--- src/rtl/svm_pkg.sv ---
// -----------------------------------------------------------------------------
// svm_pkg
// Shared definitions for the SVM kernel datapath: default widths, saturation
// limits for the 32-bit result and the accumulator controller state encoding.
// -----------------------------------------------------------------------------
package svm_pkg;

  localparam int PROD_WIDTH_D = 32;
  localparam int LEN_WIDTH_D  = 8;
  localparam int ACC_WIDTH_D  = PROD_WIDTH_D + LEN_WIDTH_D;
  localparam int OUT_WIDTH_D  = 32;

  localparam logic [31:0] SAT_MAX = 32'h7FFF_FFFF;
  localparam logic [31:0] SAT_MIN = 32'h8000_0000;

  typedef enum logic [1:0] {
    ST_IDLE = 2'd0,
    ST_WAIT = 2'd1,
    ST_ACC  = 2'd2,
    ST_DONE = 2'd3
  } state_t;

endpackage

--- src/rtl/svm_sat_trunc.sv ---
// -----------------------------------------------------------------------------
// svm_sat_trunc
// Combinational narrowing of a signed accumulator to a signed result with
// saturation toward the most positive / most negative representable value.
//
// Ports:
//   i_acc  in  ACC_WIDTH  signed (two's complement) accumulator value
//   o_res  out OUT_WIDTH  saturated / truncated result
//   o_ovf  out 1          high when the input did not fit and was clamped
// -----------------------------------------------------------------------------
module svm_sat_trunc
  import svm_pkg::*;
#(
  parameter int ACC_WIDTH = ACC_WIDTH_D,
  parameter int OUT_WIDTH = OUT_WIDTH_D
) (
  input  logic [ACC_WIDTH-1:0] i_acc,
  output logic [OUT_WIDTH-1:0] o_res,
  output logic                 o_ovf
);

  localparam logic [OUT_WIDTH-1:0] W_MAX = {1'b0, {(OUT_WIDTH-1){1'b1}}};
  localparam logic [OUT_WIDTH-1:0] W_MIN = {1'b1, {(OUT_WIDTH-1){1'b0}}};

  // Returns {overflow, result}. The value fits exactly when every bit from the
  // result's sign bit upward is a copy of the same value.
  function automatic logic [OUT_WIDTH:0] sat_trunc(input logic [ACC_WIDTH-1:0] v);
    logic [ACC_WIDTH-OUT_WIDTH:0] hi;
    hi = v[ACC_WIDTH-1:OUT_WIDTH-1];
    if ((&hi) || (~|hi)) begin
      return {1'b0, v[OUT_WIDTH-1:0]};
    end else if (v[ACC_WIDTH-1]) begin
      return {1'b1, W_MIN};
    end else begin
      return {1'b1, W_MAX};
    end
  endfunction

  logic [OUT_WIDTH:0] w_sat;

  assign w_sat = sat_trunc(i_acc);
  assign o_ovf = w_sat[OUT_WIDTH];
  assign o_res = w_sat[OUT_WIDTH-1:0];

endmodule

--- src/rtl/svm_dot_acc.sv ---
// -----------------------------------------------------------------------------
// svm_dot_acc
// Accumulates a vector of signed Q.16 products from the multiplier stage into
// one saturated dot-product value. A job starts on start (level, re-armed only
// after start drops), samples a product whenever start=1 and prod_busy=0,
// and finishes after vec_len samples with a one-cycle acc_done pulse.
//
// Ports:
//   clk        in   1           clock
//   rst_n      in   1           asynchronous active-low reset
//   start      in   1           level job enable (shared with multiplier start)
//   vec_len    in   LEN_WIDTH   number of products, latched at job start
//   prod_in    in   PROD_WIDTH  signed product from the multiplier
//   prod_busy  in   1           multiplier busy; product valid when low
//   acc_out    out  OUT_WIDTH   saturated result, held until next completion
//   acc_done   out  1           one-cycle pulse when acc_out updates
//   acc_busy   out  1           high while a job is collecting products
//   acc_ovf    out  1           saturation flag, valid with acc_done
// -----------------------------------------------------------------------------
module svm_dot_acc
  import svm_pkg::*;
#(
  parameter int PROD_WIDTH = PROD_WIDTH_D,
  parameter int LEN_WIDTH  = LEN_WIDTH_D,
  parameter int ACC_WIDTH  = ACC_WIDTH_D,
  parameter int OUT_WIDTH  = OUT_WIDTH_D
) (
  input  logic                  clk,
  input  logic                  rst_n,
  input  logic                  start,
  input  logic [LEN_WIDTH-1:0]  vec_len,
  input  logic [PROD_WIDTH-1:0] prod_in,
  input  logic                  prod_busy,
  output logic [OUT_WIDTH-1:0]  acc_out,
  output logic                  acc_done,
  output logic                  acc_busy,
  output logic                  acc_ovf
);

  state_t                       r_state;
  state_t                       w_state_nxt;
  logic signed [ACC_WIDTH-1:0]  r_acc;
  logic [LEN_WIDTH-1:0]         r_cnt;
  logic [LEN_WIDTH-1:0]         r_len;
  logic                         r_armed;
  logic [OUT_WIDTH-1:0]         r_acc_out;
  logic                         r_done;
  logic                         r_ovf;

  logic                         w_valid;
  logic                         w_last;
  logic                         w_job_start;
  logic                         w_take;
  logic                         w_abort;
  logic signed [ACC_WIDTH-1:0]  w_prod_ext;
  logic [OUT_WIDTH-1:0]         w_sat_res;
  logic                         w_sat_ovf;

  assign w_valid    = start & ~prod_busy;
  assign w_last     = (r_cnt == (r_len - LEN_WIDTH'(1)));
  assign w_prod_ext = ACC_WIDTH'($signed(prod_in));

  svm_sat_trunc #(
    .ACC_WIDTH (ACC_WIDTH),
    .OUT_WIDTH (OUT_WIDTH)
  ) u_sat (
    .i_acc (r_acc),
    .o_res (w_sat_res),
    .o_ovf (w_sat_ovf)
  );

  always_ff @(posedge clk or negedge rst_n) begin
    if (!rst_n) begin
      r_state <= ST_IDLE;
    end else begin
      r_state <= w_state_nxt;
    end
  end

  // WAIT and ACC share the sampling rule; WAIT only marks "no sample yet".
  always_comb begin
    w_state_nxt = r_state;
    w_job_start = 1'b0;
    w_take      = 1'b0;
    w_abort     = 1'b0;
    case (r_state)
      ST_IDLE: begin
        if (r_armed && start) begin
          w_job_start = 1'b1;
          w_state_nxt = (vec_len == '0) ? ST_DONE : ST_WAIT;
        end
      end
      ST_WAIT, ST_ACC: begin
        if (!start) begin
          w_abort     = 1'b1;
          w_state_nxt = ST_IDLE;
        end else if (w_valid) begin
          w_take      = 1'b1;
          w_state_nxt = w_last ? ST_DONE : ST_ACC;
        end
      end
      ST_DONE: begin
        w_state_nxt = ST_IDLE;
      end
      default: begin
        w_state_nxt = ST_IDLE;
      end
    endcase
  end

  always_ff @(posedge clk or negedge rst_n) begin
    if (!rst_n) begin
      r_acc     <= '0;
      r_cnt     <= '0;
      r_len     <= '0;
      r_armed   <= 1'b1;
      r_acc_out <= '0;
      r_done    <= 1'b0;
      r_ovf     <= 1'b0;
    end else begin
      r_done <= 1'b0;

      if (w_job_start) begin
        r_len   <= vec_len;
        r_acc   <= '0;
        r_cnt   <= '0;
        r_ovf   <= 1'b0;
        r_armed <= 1'b0;
      end else if ((r_state == ST_IDLE) && !start) begin
        r_armed <= 1'b1;
      end

      if (w_abort) begin
        r_armed <= 1'b1;
      end

      if (w_take) begin
        r_acc <= r_acc + w_prod_ext;
        r_cnt <= r_cnt + LEN_WIDTH'(1);
      end

      // Result and flag are published together; armed stays low so a held
      // start cannot launch a second job.
      if (r_state == ST_DONE) begin
        r_acc_out <= w_sat_res;
        r_ovf     <= w_sat_ovf;
        r_done    <= 1'b1;
      end
    end
  end

  assign acc_out  = r_acc_out;
  assign acc_done = r_done;
  assign acc_ovf  = r_ovf;
  assign acc_busy = (r_state == ST_WAIT) || (r_state == ST_ACC);

endmodule

--- config.mk ---
export PLATFORM = asap7
export DESIGN_NAME = svm_dot_acc
export DESIGN_NICKNAME = d
export VERILOG_FILES = /design/src/rtl/svm_pkg.sv /design/src/rtl/svm_sat_trunc.sv /design/src/rtl/svm_dot_acc.sv
export SDC_FILE = /design/constraint.sdc
export NUM_CORES = 1
export LEC_CHECK = 0
export BUFFER_PORTS_ARGS = -buffer_cell BUFx2_ASAP7_75t_R
export CAP_MARGIN = 20
export CORE_MARGIN = 1
export CORE_UTILIZATION = 50
export CORNER = TC
export DETAILED_ROUTE_END_ITERATION = 7
export PLACE_DENSITY = 0.71
export SLEW_MARGIN = 20
export SYNTH_ARGS = -nofsm -noshare
export SYNTH_HDL_FRONTEND = slang
export SYNTH_SLANG_ARGS = --single-unit
export TNS_END_PERCENT = 5
--- constraint.sdc ---
# times in ps, capacitances in fF
create_clock -name clk -period 971 [get_ports clk]
set_input_delay 242.75 -clock clk [delete_from_list [all_inputs] [get_ports clk]]
set_output_delay 242.75 -clock clk [all_outputs]
set_load 1 [all_outputs]
==> metrics.md, run 1 <==
| Metric | Value |
|---|---|
| Power Density | `5617 nW/um^2` |
| Synth area leader | `DFFASRHQNx1` |
| Final Hold Viols | `0` |
| Via count | `8749` |
| Critical Path, Cell by Cell | `BUFx2 -> AND2x2 -> FAx1 -> INVx1 -> MAJx2 -> MAJx2 -> AO21x1 -> AOI211x1 -> OAI21x1 -> AO22x1 -> XOR2x2 -> AND3x1 -> AO21x1` |
| # diodes | `0` |
| Hold path start | `acc_out[20]$_DFFE_PN0P_` |
| Share of flip-flops with an asynchronous set or reset | `1.000` |
| Top_reg_cell synth | `DFFASRHQNx1` |
| CP Capture Type | `flop` |
| I/O Buffers | `78` |
| Kind of cell adding the most delay to the critical path | `compound AO/OA/AOI/OAI gates` |
| Outcome | `finished clean` |
| Relative slew slack | `0.4051` |
| CTS root buffer | `BUFx4` |
| CP max-delay cell | `AO22x1` |
| Post-synth top area share | `0.3031` |
| Post-cts resize count | `0` |
| Mapped cell area | `116.3 um^2` |
| R2R Path Start | `r_acc[0]$_DFFE_PN0P_` |
| Worst min path class | `flop to flop` |
| WS Path Type | `primary input to flop` |
| RSZ-0062 raised after global routing | `false` |
| Critical path buffer and inverter count | `2` |
| Rows | `56` |
| Peak supply drop | `1.430 mV` |
| Synth area leaders | `DFFASRHQNx1 (30%), AO21x1 (8.5%), XNOR2x2 (7.9%)` |
| Final min period | `559.6 ps` |
| Iter 0 DRT Violations | `255` |
| CTS Hold Bufs | `0` |
| Final nets | `1107` |
| Yosys cell types | `47` |
| Placeable Area | `229.4 um^2` |
| Die width | `17.25 um` |
| Syn_area_per_cell | `0.1274 um^2` |
| Crit Path Max Fanout | `5` |
| CTS tree | `done` |
| Hpwl dp | `1784 um` |
| WP data arrival | `612 ps` |
| Fraction of layout cells with a size suffix above 1 | `0.3308` |
| Final WL | `2412 um` |
| Max-cap violations | `0` |
| Setup TNS | `0 ps` |
| CTS sink count | `93` |
| Avg Vias per Cell | `7.421` |
| Synth Instances | `913` |
| Vias in the first global route | `7974` |
| DRT Pass-1 Iters | `6` |
| Post-synthesis sequential area ratio | `0.3031` |
| WL M3 | `1190 um` |
| Place WS | `317.2 ps` |
| Remaining DRCs | `0` |
| Setup violators final | `0` |
| Fin cells | `1179` |
| Top cells by count, synth | `AO21x1 (113), INVx1 (104), DFFASRHQNx1 (93), OAI21x1 (71), AND2x2 (68)` |
| #FFs+latches synth | `93` |
| Routed Antenna Nets | `0` |
| Number of CTS-inserted buffers | `9` |
| Area growth syn-to-layout | `11.41%` |
| Clock Tree Buf Depth | `2` |
| Delay of the slowest critical-path stage | `38 ps` |
| Max Freq | `1.787 GHz` |
| All-layer global routing usage | `0.09787` |
| Leakage | `95.59 nW` |
| Die area | `297.6 um^2` |
| Global-route wire length before repair | `3881 um` |
| RD Place Congestion | `0.5678` |
| Worst Path Required | `1023 ps` |
| Slew @ Worst Pin | `190.4 ps` |
| M4 Wirelength | `209 um` |
| Type of origin of the critical path | `primary input` |
| Worst skew pair latency | `69 ps` |
| Placed Cells | `1159` |
| Drt wl/cell | `2.046 um` |
| Final worst-path cycle share | `0.5763` |
| H-tree Lvls | `3` |
| Total congestion overflow | `0` |
| # Post-CTS Setup Buffers | `0` |
| Initial Utilization | `0.5070` |
| CTS clock-pin slew for the worst setup and hold paths | `33 ps` |
| Post-layout util | `0.5648` |
| Worst Clk Skew | `5.691 ps` |
| WL M2 | `967 um` |
| Multi-input logic area | `72.86 um^2` |
| Die Y | `17.25 um` |
| Pins Over Slew Limit | `0` |
| Most frequent cell after synthesis | `AO21x1` |
| Num ports | `79` |
| Largest net degree at the start of global routing | `62` |
| Worst setup slack after layout | `411.4 ps` |
| Register area | `35.25 um^2` |
| Synth Warn # | `1` |
| Fillcell total | `1264` |
| Critical path origin | `prod_in[0]` |
[worst register-to-register path, stage delays in order (launching register included)]
cell,delay (ps)
DFFASRHQNx1,69
INVx1,17
AND2x2,26
FAx1,30
INVx1,18
MAJx2,34
MAJx2,31
AO21x1,29
AOI211x1,36
OAI21x1,31
AO22x1,38
XOR2x2,37
AND3x1,25
AO21x1,17
[final cells by class]
| class | count | area share |
|---|---|---|
| tie cells | 93 | 0.03139 |
| clock inverters | 6 | 0.01193 |
| flip-flops and latches | 93 | 0.2721 |
| repair buffers | 87 | 0.05187 |
| well taps | 112 | 0.02520 |
| inverters | 107 | 0.03668 |
| clock buffers | 10 | 0.008663 |
| multi-input cells | 671 | 0.5622 |
[worst paths after layout]
path | cells after the start | endpoint | slack (ps)
max | 13 | r_acc[24]$_DFFE_PN0P_ | 411
min | 1 | acc_out[20]$_DFFE_PN0P_ | 54
max reg2reg | 13 | r_acc[24]$_DFFE_PN0P_ | 517
min reg2reg | 1 | acc_out[20]$_DFFE_PN0P_ | 54
max in group asynchronous | 2 | r_cnt[3]$_DFFE_PN0P_ | 653
min in group asynchronous | 1 | acc_done$_DFF_PN0_ | 174
[layer usage]
layer | global-route usage | share of wire | up-vias
M2 | 0.2399 | 0.40 | 4888
M5 | 0.01759 | 0.018 | 0
M7 | 0 | 0 | -
M4 | 0.02235 | 0.087 | 57
M6 | 0 | 0 | 0
M3 | 0.1971 | 0.49 | 435
M1 | - | - | 3369
[cells by family (layout without fill, tap and decap cells)]
| family | after synthesis | after routing | share of synthesized area |
|---|---|---|---|
| AND/OR/NAND/NOR | 270 | 270 | 0.2133 |
| AO/OA/AOI/OAI | 322 | 322 | 0.3050 |
| XOR/XNOR | 71 | 71 | 0.09840 |
| flip-flops | 93 | 93 | 0.3031 |
| adder cells (fa/ha/maj) | 8 | 8 | 0.009652 |
| other | 1 | 93 | 0.0003760 |
| buffers and inverters | 148 | 210 | 0.07019 |
[where the power goes]
part           internal [W]  total [W]  switching (W)
Combinational      0.000215   0.000423       0.000208
Sequential         0.000165   0.000232      0.0000665
Clock             0.0000261  0.0000734      0.0000473
Total              0.000407   0.000728       0.000321
[stage by stage]
stage	total power [W]	hold slack, ps	instance area, um^2
6_report	0.0007279	54.45	129.6
2_1_floorplan	0.0005900	54.76	120.3
5_1_grt	0.0007588	55.98	129.6
4_1_cts	0.0007295	55.25	129.0
3_3_place_gp	0.0006539	56.15	126.3
3_5_place_dp	0.0006561	56.67	126.3
[state kept, by name, indices dropped and copies added (netlist names)]
| register | cells |
|---|---|
| acc_done | 1 |
| r_armed | 1 |
| r_cnt | 8 |
| r_acc | 40 |
| r_state | 2 |
| acc_out | 32 |
| r_len | 8 |
| acc_ovf | 1 |
[layout by cell type, fill, tap and decap left out, types with 34 or more instances in the layout]
master       instances
AND2x2              68
OA21x2              46
NAND2x1             34
TIEHIx1             93
DFFASRHQNx1         93
BUFx2               77
AND3x1              54
AO21x1             113
XNOR2x2             57
OAI21x1             71
INVx1              104
Note: power is estimated with default switching activity, not from simulation.
==> inputs of run 2 (changes only) <==
==> constraint.sdc (replaced) <==
# times in ps, capacitances in fF
create_clock -name clk -period 560 [get_ports clk]
set_input_delay 140 -clock clk [delete_from_list [all_inputs] [get_ports clk]]
set_output_delay 140 -clock clk [all_outputs]
set_load 1 [all_outputs]
==> run 2 against run 1 <==
Routed wire length is 3.1% higher; register-to-register slack got worse by 410 ps; largest power group unchanged; worst setup slack lost 300 ps; critical endpoint unchanged; global-route usage grew 0.37 points; via count increased by 1.5%; critical path depth stayed put; hold slack improved by 0.16 ps; clock power grew 63%; die area is the same.
==> metrics.md, run 2 (synthesis gave the netlist of run 1 again) <==
| Metric | Value |
|---|---|
| Die Y | `17.25 um (unchanged)` |
| Logic pwr share | `0.584 (+0.003)` |
| Internal Pwr Total | `0.0006985 W (+72%)` |
| CTS root buffer | `BUFx4` |
| Multi-input logic area | `72.86 um^2 (unchanged)` |
| Num ports | `79 (unchanged)` |
| H-tree Lvls | `3 (unchanged)` |
| Max FFs per register | `40 (unchanged)` |
| Commonest non-fill, non-tap cell in the layout | `AO21x1` |
| I/O Buffers | `78 (unchanged)` |
| Die width | `17.25 um (unchanged)` |
| CTS sink count | `93 (unchanged)` |
| Setup violators final | `0 (unchanged)` |
| Worst Path Required | `610 ps (-413 ps)` |
| CP Capture Type | `flop` |
| CTS clock-pin slew for the worst setup and hold paths | `34 ps (+2 ps)` |
| Register area | `35.25 um^2 (unchanged)` |
| All-layer global routing usage | `0.1016 (+0.003748)` |
| Outcome | `finished clean` |
| Remaining DRCs | `0 (unchanged)` |
| Critical Path, Cell by Cell | `BUFx2 -> AND2x2 -> FAx1 -> INVx1 -> MAJx2 -> MAJx2 -> AO21x1 -> AOI211x1 -> OAI21x1 -> AO22x1 -> XOR2x2 -> AND3x1 -> AO21x1` |
| Initial Utilization | `0.5070 (unchanged)` |
| Hpwl dp | `1826 um (+2.3%)` |
| Final min period | `453.0 ps` |
| Fillcell total | `1308 (+3.5%)` |
| RSZ-0062 raised after global routing | `false` |
| CTS tree | `done` |
| Via count | `8876 (+1.5%)` |
| Final WL | `2486 um (+3.1%)` |
| Leakage | `95.96 nW (+0.39%)` |
| Fin cells | `1181 (+0.17%)` |
| Setup TNS | `0 ps (unchanged)` |
| Type of origin of the critical path | `primary input` |
| Final worst-path cycle share | `0.8089` |
| Switching fraction of total power | `0.4442 (+0.002843)` |
| Peak supply drop | `2.589 mV (+81%)` |
| Final nets | `1109 (+0.18%)` |
| Post-cts resize count | `0 (unchanged)` |
| Routed Antenna Nets | `0 (unchanged)` |
| Placed Cells | `1163 (+0.35%)` |
| Die area | `297.6 um^2 (unchanged)` |
| Worst Clk Skew | `6.720 ps (+1.029 ps)` |
| Max Freq | `2.208 GHz` |
| Avg Vias per Cell | `7.516 (+1.3%)` |
| Power Density | `9737 nW/um^2 (+73%)` |
| # diodes | `0 (unchanged)` |
| WP data arrival | `503 ps (-108 ps)` |
| Rows | `56 (unchanged)` |
| Total congestion overflow | `0 (unchanged)` |
| Commonest cells after routing, fill and taps aside | `AO21x1 (113), INVx1 (104), DFFASRHQNx1 (93), TIEHIx1 (93), BUFx2 (77)` |
| Number of CTS-inserted buffers | `9 (unchanged)` |
| Delay of the slowest critical-path stage | `37 ps (about the same)` |
| Largest net degree at the start of global routing | `65 (+4.8%)` |
| Relative slew slack | `0.3275 (-0.07756)` |
| Slew @ Worst Pin | `215.2 ps (+24.82 ps)` |
| Reg power frac | `0.320 (about the same)` |
| # Post-CTS Setup Buffers | `0 (unchanged)` |
| Max-cap violations | `0 (unchanged)` |
| Fraction of layout cells with a size suffix above 1 | `0.3321 (+0.001252)` |
| Global-route wire length before repair | `4010 um (+3.3%)` |
| Crit Path Max Fanout | `5 (unchanged)` |
| DRT Pass-1 Iters | `4 (-2)` |
| Placeable Area | `229.4 um^2 (unchanged)` |
| Iter 0 DRT Violations | `242 (-5.1%)` |
| Area growth syn-to-layout | `10.98%` |
| Vias in the first global route | `8151 (+2.2%)` |
| NetSw | `0.0005584 W (+74%)` |
| Pins Over Slew Limit | `0 (unchanged)` |
| Clock Tree Buf Depth | `2 (unchanged)` |
| Clk pwr share | `0.096 (-0.005)` |
| CTS Hold Bufs | `0 (unchanged)` |
| RD Place Congestion | `0.5759 (+1.4%)` |
| CP max-delay cell | `AO22x1` |
| Worst skew pair latency | `70 ps (about the same)` |
| Final Hold Viols | `0 (unchanged)` |
| Largest Register | `r_acc` |
| Worst min path class | `flop to flop` |
| Drt wl/cell | `2.105 um (+2.9%)` |
| WS Path Type | `primary input to flop` |
-- run 2: power groups by stage --
stage                     Clock [W]  Sequential [W]  Combinational (W)
final                      0.000120        0.000403           0.000734
after global routing       0.000129        0.000410           0.000771
after CTS                  0.000123        0.000402           0.000734
after detailed placement          0        0.000408           0.000731
after global placement            0        0.000407           0.000727
after floorplan                   0        0.000370           0.000653
-- run 2: worst max-delay path: cells and delay by family --
family	cells	cell delay, ps
buf+inv	2	38
simple gates	2	48
xor+xnor	1	37
compound gates	5	145
fa+ha+maj	3	93
-- run 2: path summary, 6_finish.rpt --
path	to	slack, ps	from	cells after the start
max in group asynchronous	acc_out[0]$_DFFE_PN0P_	345	rst_n	2
setup / recovery	r_acc[24]$_DFFE_PN0P_	107	prod_in[0]	13
hold reg to reg	acc_out[23]$_DFFE_PN0P_	55	acc_out[23]$_DFFE_PN0P_	1
setup reg to reg	r_acc[24]$_DFFE_PN0P_	108	r_acc[0]$_DFFE_PN0P_	13
hold / removal	acc_out[23]$_DFFE_PN0P_	55	acc_out[23]$_DFFE_PN0P_	1
min in group asynchronous	acc_done$_DFF_PN0_	98	rst_n	1
-- run 2: metrics by stage --
stage / instance area, um^2 / total power [W] / hold slack (ps) / setup WS [ps] / util
4_1_cts: 128.8 / 0.001259 / 55.11 / 110.3 / 0.5614
2_1_floorplan: 120.3 / 0.001023 / 54.76 / 88.44 / -
3_3_place_gp: 126.9 / 0.001135 / 55.91 / 45.06 / 0.5529
6_report: 129.1 / 0.001257 / 54.62 / 107.0 / 0.5627
3_5_place_dp: 126.9 / 0.001139 / 56.64 / 36.31 / 0.5529
5_1_grt: 129.1 / 0.001310 / 55.99 / 91.29 / 0.5627
-- run 2: cell type report --
class,instances,area share
sequential,93,0.2731
tap,112,0.02530
clock inverter,7,0.007906
tie,93,0.03151
multi-input combinational,671,0.5644
clock buffer,9,0.007115
timing repair buffer,89,0.05387
inverter,107,0.03682
-- run 2: layer usage --
metal,part of all wire,track usage,wire length (um)
M2,0.39,0.2528,978
M3,0.49,0.2008,1210
M4,0.099,0.02418,247
M5,0.020,0.01853,49
M6,0,0,0
M7,0,0,0
==> inputs of run 3 (changes only) <==
==> constraint.sdc (replaced) <==
# times in ps, capacitances in fF
create_clock -name clk -period 420 [get_ports clk]
set_input_delay 105 -clock clk [delete_from_list [all_inputs] [get_ports clk]]
set_output_delay 105 -clock clk [all_outputs]
set_load 1 [all_outputs]
==> run 3 against run 2 <==
Critical endpoint is now r_acc[38]$_DFFE_PN0P_; the flow now finishes with violations (negative setup slack); largest power group unchanged; utilization grew 3.0 points; die area is the same; sequential share of layout area shrank 1.4 points; highest routed layer unchanged; largest cell class unchanged.
==> metrics.md, run 3 (synthesis gave the netlist of run 1 again) <==
| Metric | Value |
|---|---|
| Drt wl/cell | `2.062 um (-2.0%)` |
| Final min period | `421.6 ps` |
| Worst Clk Skew | `7.397 ps (+0.6776 ps)` |
| Setup violators final | `2 (+2)` |
| Number of CTS-inserted buffers | `9 (unchanged)` |
| Area growth syn-to-layout | `16.83%` |
| Die Y | `17.25 um (unchanged)` |
| Rows | `56 (unchanged)` |
| Critical Path, Cell by Cell | `INVx2 -> AND2x4 -> FAx1 -> INVx1 -> MAJx2 -> AO221x1 -> AND4x1 -> OR5x1 -> AND2x4 -> AO21x1 -> AO21x1 -> XNOR2x2 -> AO21x1` |
| Global-route wire length before repair | `4078 um (+1.7%)` |
| H-tree Lvls | `3 (unchanged)` |
| Worst setup slack after layout | `-1.628 ps (-108.7 ps)` |
| Total congestion overflow | `0 (unchanged)` |
| Final WL | `2580 um (+3.8%)` |
| Routed Antenna Nets | `0 (unchanged)` |
| Fillcell total | `1251 (-4.4%)` |
| Max-cap violations | `0 (unchanged)` |
| Leakage | `105.5 nW (+9.9%)` |
| Worst Path Required | `474 ps (-137 ps)` |
| I/O Buffers | `78 (unchanged)` |
| Clock Tree Buf Depth | `2 (unchanged)` |
| Peak supply drop | `3.907 mV (+51%)` |
| Initial Utilization | `0.5070 (unchanged)` |
| Post-route cell area | `135.9 um^2 (+5.3%)` |
| Failing checks | `negative setup slack` |
| Largest net degree at the start of global routing | `38 (-42%)` |
| Worst R2R Path Depth | `13 (unchanged)` |
| CTS sink count | `93 (unchanged)` |
| Worst skew pair latency | `71 ps (about the same)` |
| Fraction of layout cells with a size suffix above 1 | `0.3749 (+0.04280)` |
| Via count | `9117 (+2.7%)` |
| RSZ-0062 raised after global routing | `true` |
| Pins Over Slew Limit | `0 (unchanged)` |
| Slew @ Worst Pin | `157.6 ps (-57.55 ps)` |
| Delay of the slowest critical-path stage | `69 ps (+32 ps)` |
| All-layer global routing usage | `0.1036 (+0.001994)` |
| Power Density | `12940 nW/um^2 (+33%)` |
| Reg2reg end | `r_acc[38]$_DFFE_PN0P_` |
| WP data arrival | `475 ps (-28 ps)` |
| Flop-to-flop setup slack | `-2 ps (-109 ps)` |
| Outcome | `finished, violations left` |
| Avg Vias per Cell | `7.288 (-3.0%)` |
| Critical path origin | `r_acc[0]$_DFFE_PN0P_` |
| CP max-delay cell | `DFFASRHQNx1` |
| Die width | `17.25 um (unchanged)` |
| Critical path endpoint | `r_acc[38]$_DFFE_PN0P_` |
| Final nets | `1179 (+6.3%)` |
| Hpwl dp | `1972 um (+8.0%)` |
| Placed inst area | `133.2 um^2 (+5.0%)` |
| Commonest cells after routing, fill and taps aside | `AO21x1 (113), INVx1 (103), DFFASRHQNx1 (93), TIEHIx1 (93), BUFx2 (77)` |
| # diodes | `0 (unchanged)` |
| Max Freq | `2.372 GHz` |
| Relative slew slack | `0.5074 (+0.1799)` |
| Crit Path Max Fanout | `5 (unchanged)` |
| Num ports | `79 (unchanged)` |
| Remaining DRCs | `0 (unchanged)` |
| M4 Wirelength | `222 um (-10%)` |
| CTS tree | `done` |
| Final Hold Viols | `0 (unchanged)` |
| CTS root buffer | `BUFx4` |
| Worst min path class | `primary input to async pin` |
| Final worst-path cycle share | `1.004` |
| Placeable Area | `229.4 um^2 (unchanged)` |
| WL M3 | `1271 um (+5.0%)` |
| Final Power | `0.001759 W (+40%)` |
| Iter 0 DRT Violations | `262 (+8.3%)` |
| CTS clock-pin slew for the worst setup and hold paths | `34 ps (about the same)` |
| Commonest non-fill, non-tap cell in the layout | `AO21x1` |
| R2R Path Start | `r_acc[0]$_DFFE_PN0P_` |
| WL M2 | `1042 um (+6.5%)` |
| Die area | `297.6 um^2 (unchanged)` |
| Largest Register | `r_acc` |
| Type of origin of the critical path | `flop` |
| DRT Pass-1 Iters | `4 (unchanged)` |
| WS Path Type | `flop to flop` |
| Vias in the first global route | `8340 (+2.3%)` |
| CP most frequent cell | `AO21x1` |
| Max FFs per register | `40 (unchanged)` |
| RD Place Congestion | `0.5801 (+0.73%)` |
| CP Capture Type | `flop` |
## run 3: cell types whose count changed in the layout (fill, tap and decap cells not counted)
cell / change
BUFx3: +67
BUFx6f: +4
AND2x2: -2
AND2x4: +2
CKINVDCx6p67: +2
AO22x1: -1
AO22x2: +1
BUFx10: -1
INVx1: -1
INVx2: +1
INVx3: +1
INVx4: -1
INVx6: -1
INVx8: -1
## run 3: worst min-delay path by stage
| stage | from | to | slack [ps] |
|---|---|---|---|
| 2_1_floorplan | acc_out[27]$_DFFE_PN0P_ | acc_out[27]$_DFFE_PN0P_ | 55 |
| 3_3_place_gp | acc_out[26]$_DFFE_PN0P_ | acc_out[26]$_DFFE_PN0P_ | 56 |
| 3_5_place_dp | acc_out[23]$_DFFE_PN0P_ | acc_out[23]$_DFFE_PN0P_ | 56 |
| 4_1_cts | rst_n | acc_done$_DFF_PN0_ | 45 |
| 5_1_grt | rst_n | acc_done$_DFF_PN0_ | 41 |
| 6_report | rst_n | acc_done$_DFF_PN0_ | 43 |
## run 3: timing repair
action	in CTS	in global routing
hold buffers	0	0
setup buffers	0	3
resized for setup	1	1
setup endpoints to repair	4	10
pin swaps	3	15
## run 3: report_power, final
part,total (W),switching (W),internal (W)
registers,0.000520,0.000138,0.000382
logic,0.00107,0.000518,0.000557
clock network,0.000163,0.000112,0.0000513
## run 3: through the flow
stage	cells	setup slack (ps)	setup TNS, ps	hold slack (ps)	utilization
finish	1251	-1.628	-2.744	43.40	0.5923
global route	1251	-17.22	-93.95	41.48	0.5923
CTS	1248	0.4868	0	45.49	0.5911
detailed placement	1232	-41.84	-713.6	56.46	0.5808
global placement	1232	-39.56	-644.8	56.06	0.5808
floorplan	1005	-12.12	-46.08	54.76	-
## run 3: critical path, delay by kind of cell, from the launching register on
kind	cells	cell delay, ps
xor+xnor	1	29
compound gates	4	99
flops	1	69
buf+inv	2	31
fa+ha+maj	2	59
simple gates	4	117
## run 3: metal layers
metal  global-route usage  vias up  share of wire
M6                      0        0              0
M7                      0        -              0
M1                      -     3512              -
M5                0.01772        0          0.017
M3                 0.2125      495           0.49
M2                 0.2514     5053           0.40
M4                0.02222       57          0.086
## run 3: area by class of cell
type / instances / area (um^2) / area share
inverters: 107 / 4.768 / 0.03508
repair buffers: 159 / 13.19 / 0.09709
clock buffers: 9 / 0.9185 / 0.006759
flip-flops and latches: 93 / 35.25 / 0.2594
clock inverters: 7 / 1.443 / 0.01062
multi-input cells: 671 / 72.99 / 0.5371
well taps: 112 / 3.266 / 0.02403
tie cells: 93 / 4.068 / 0.02993
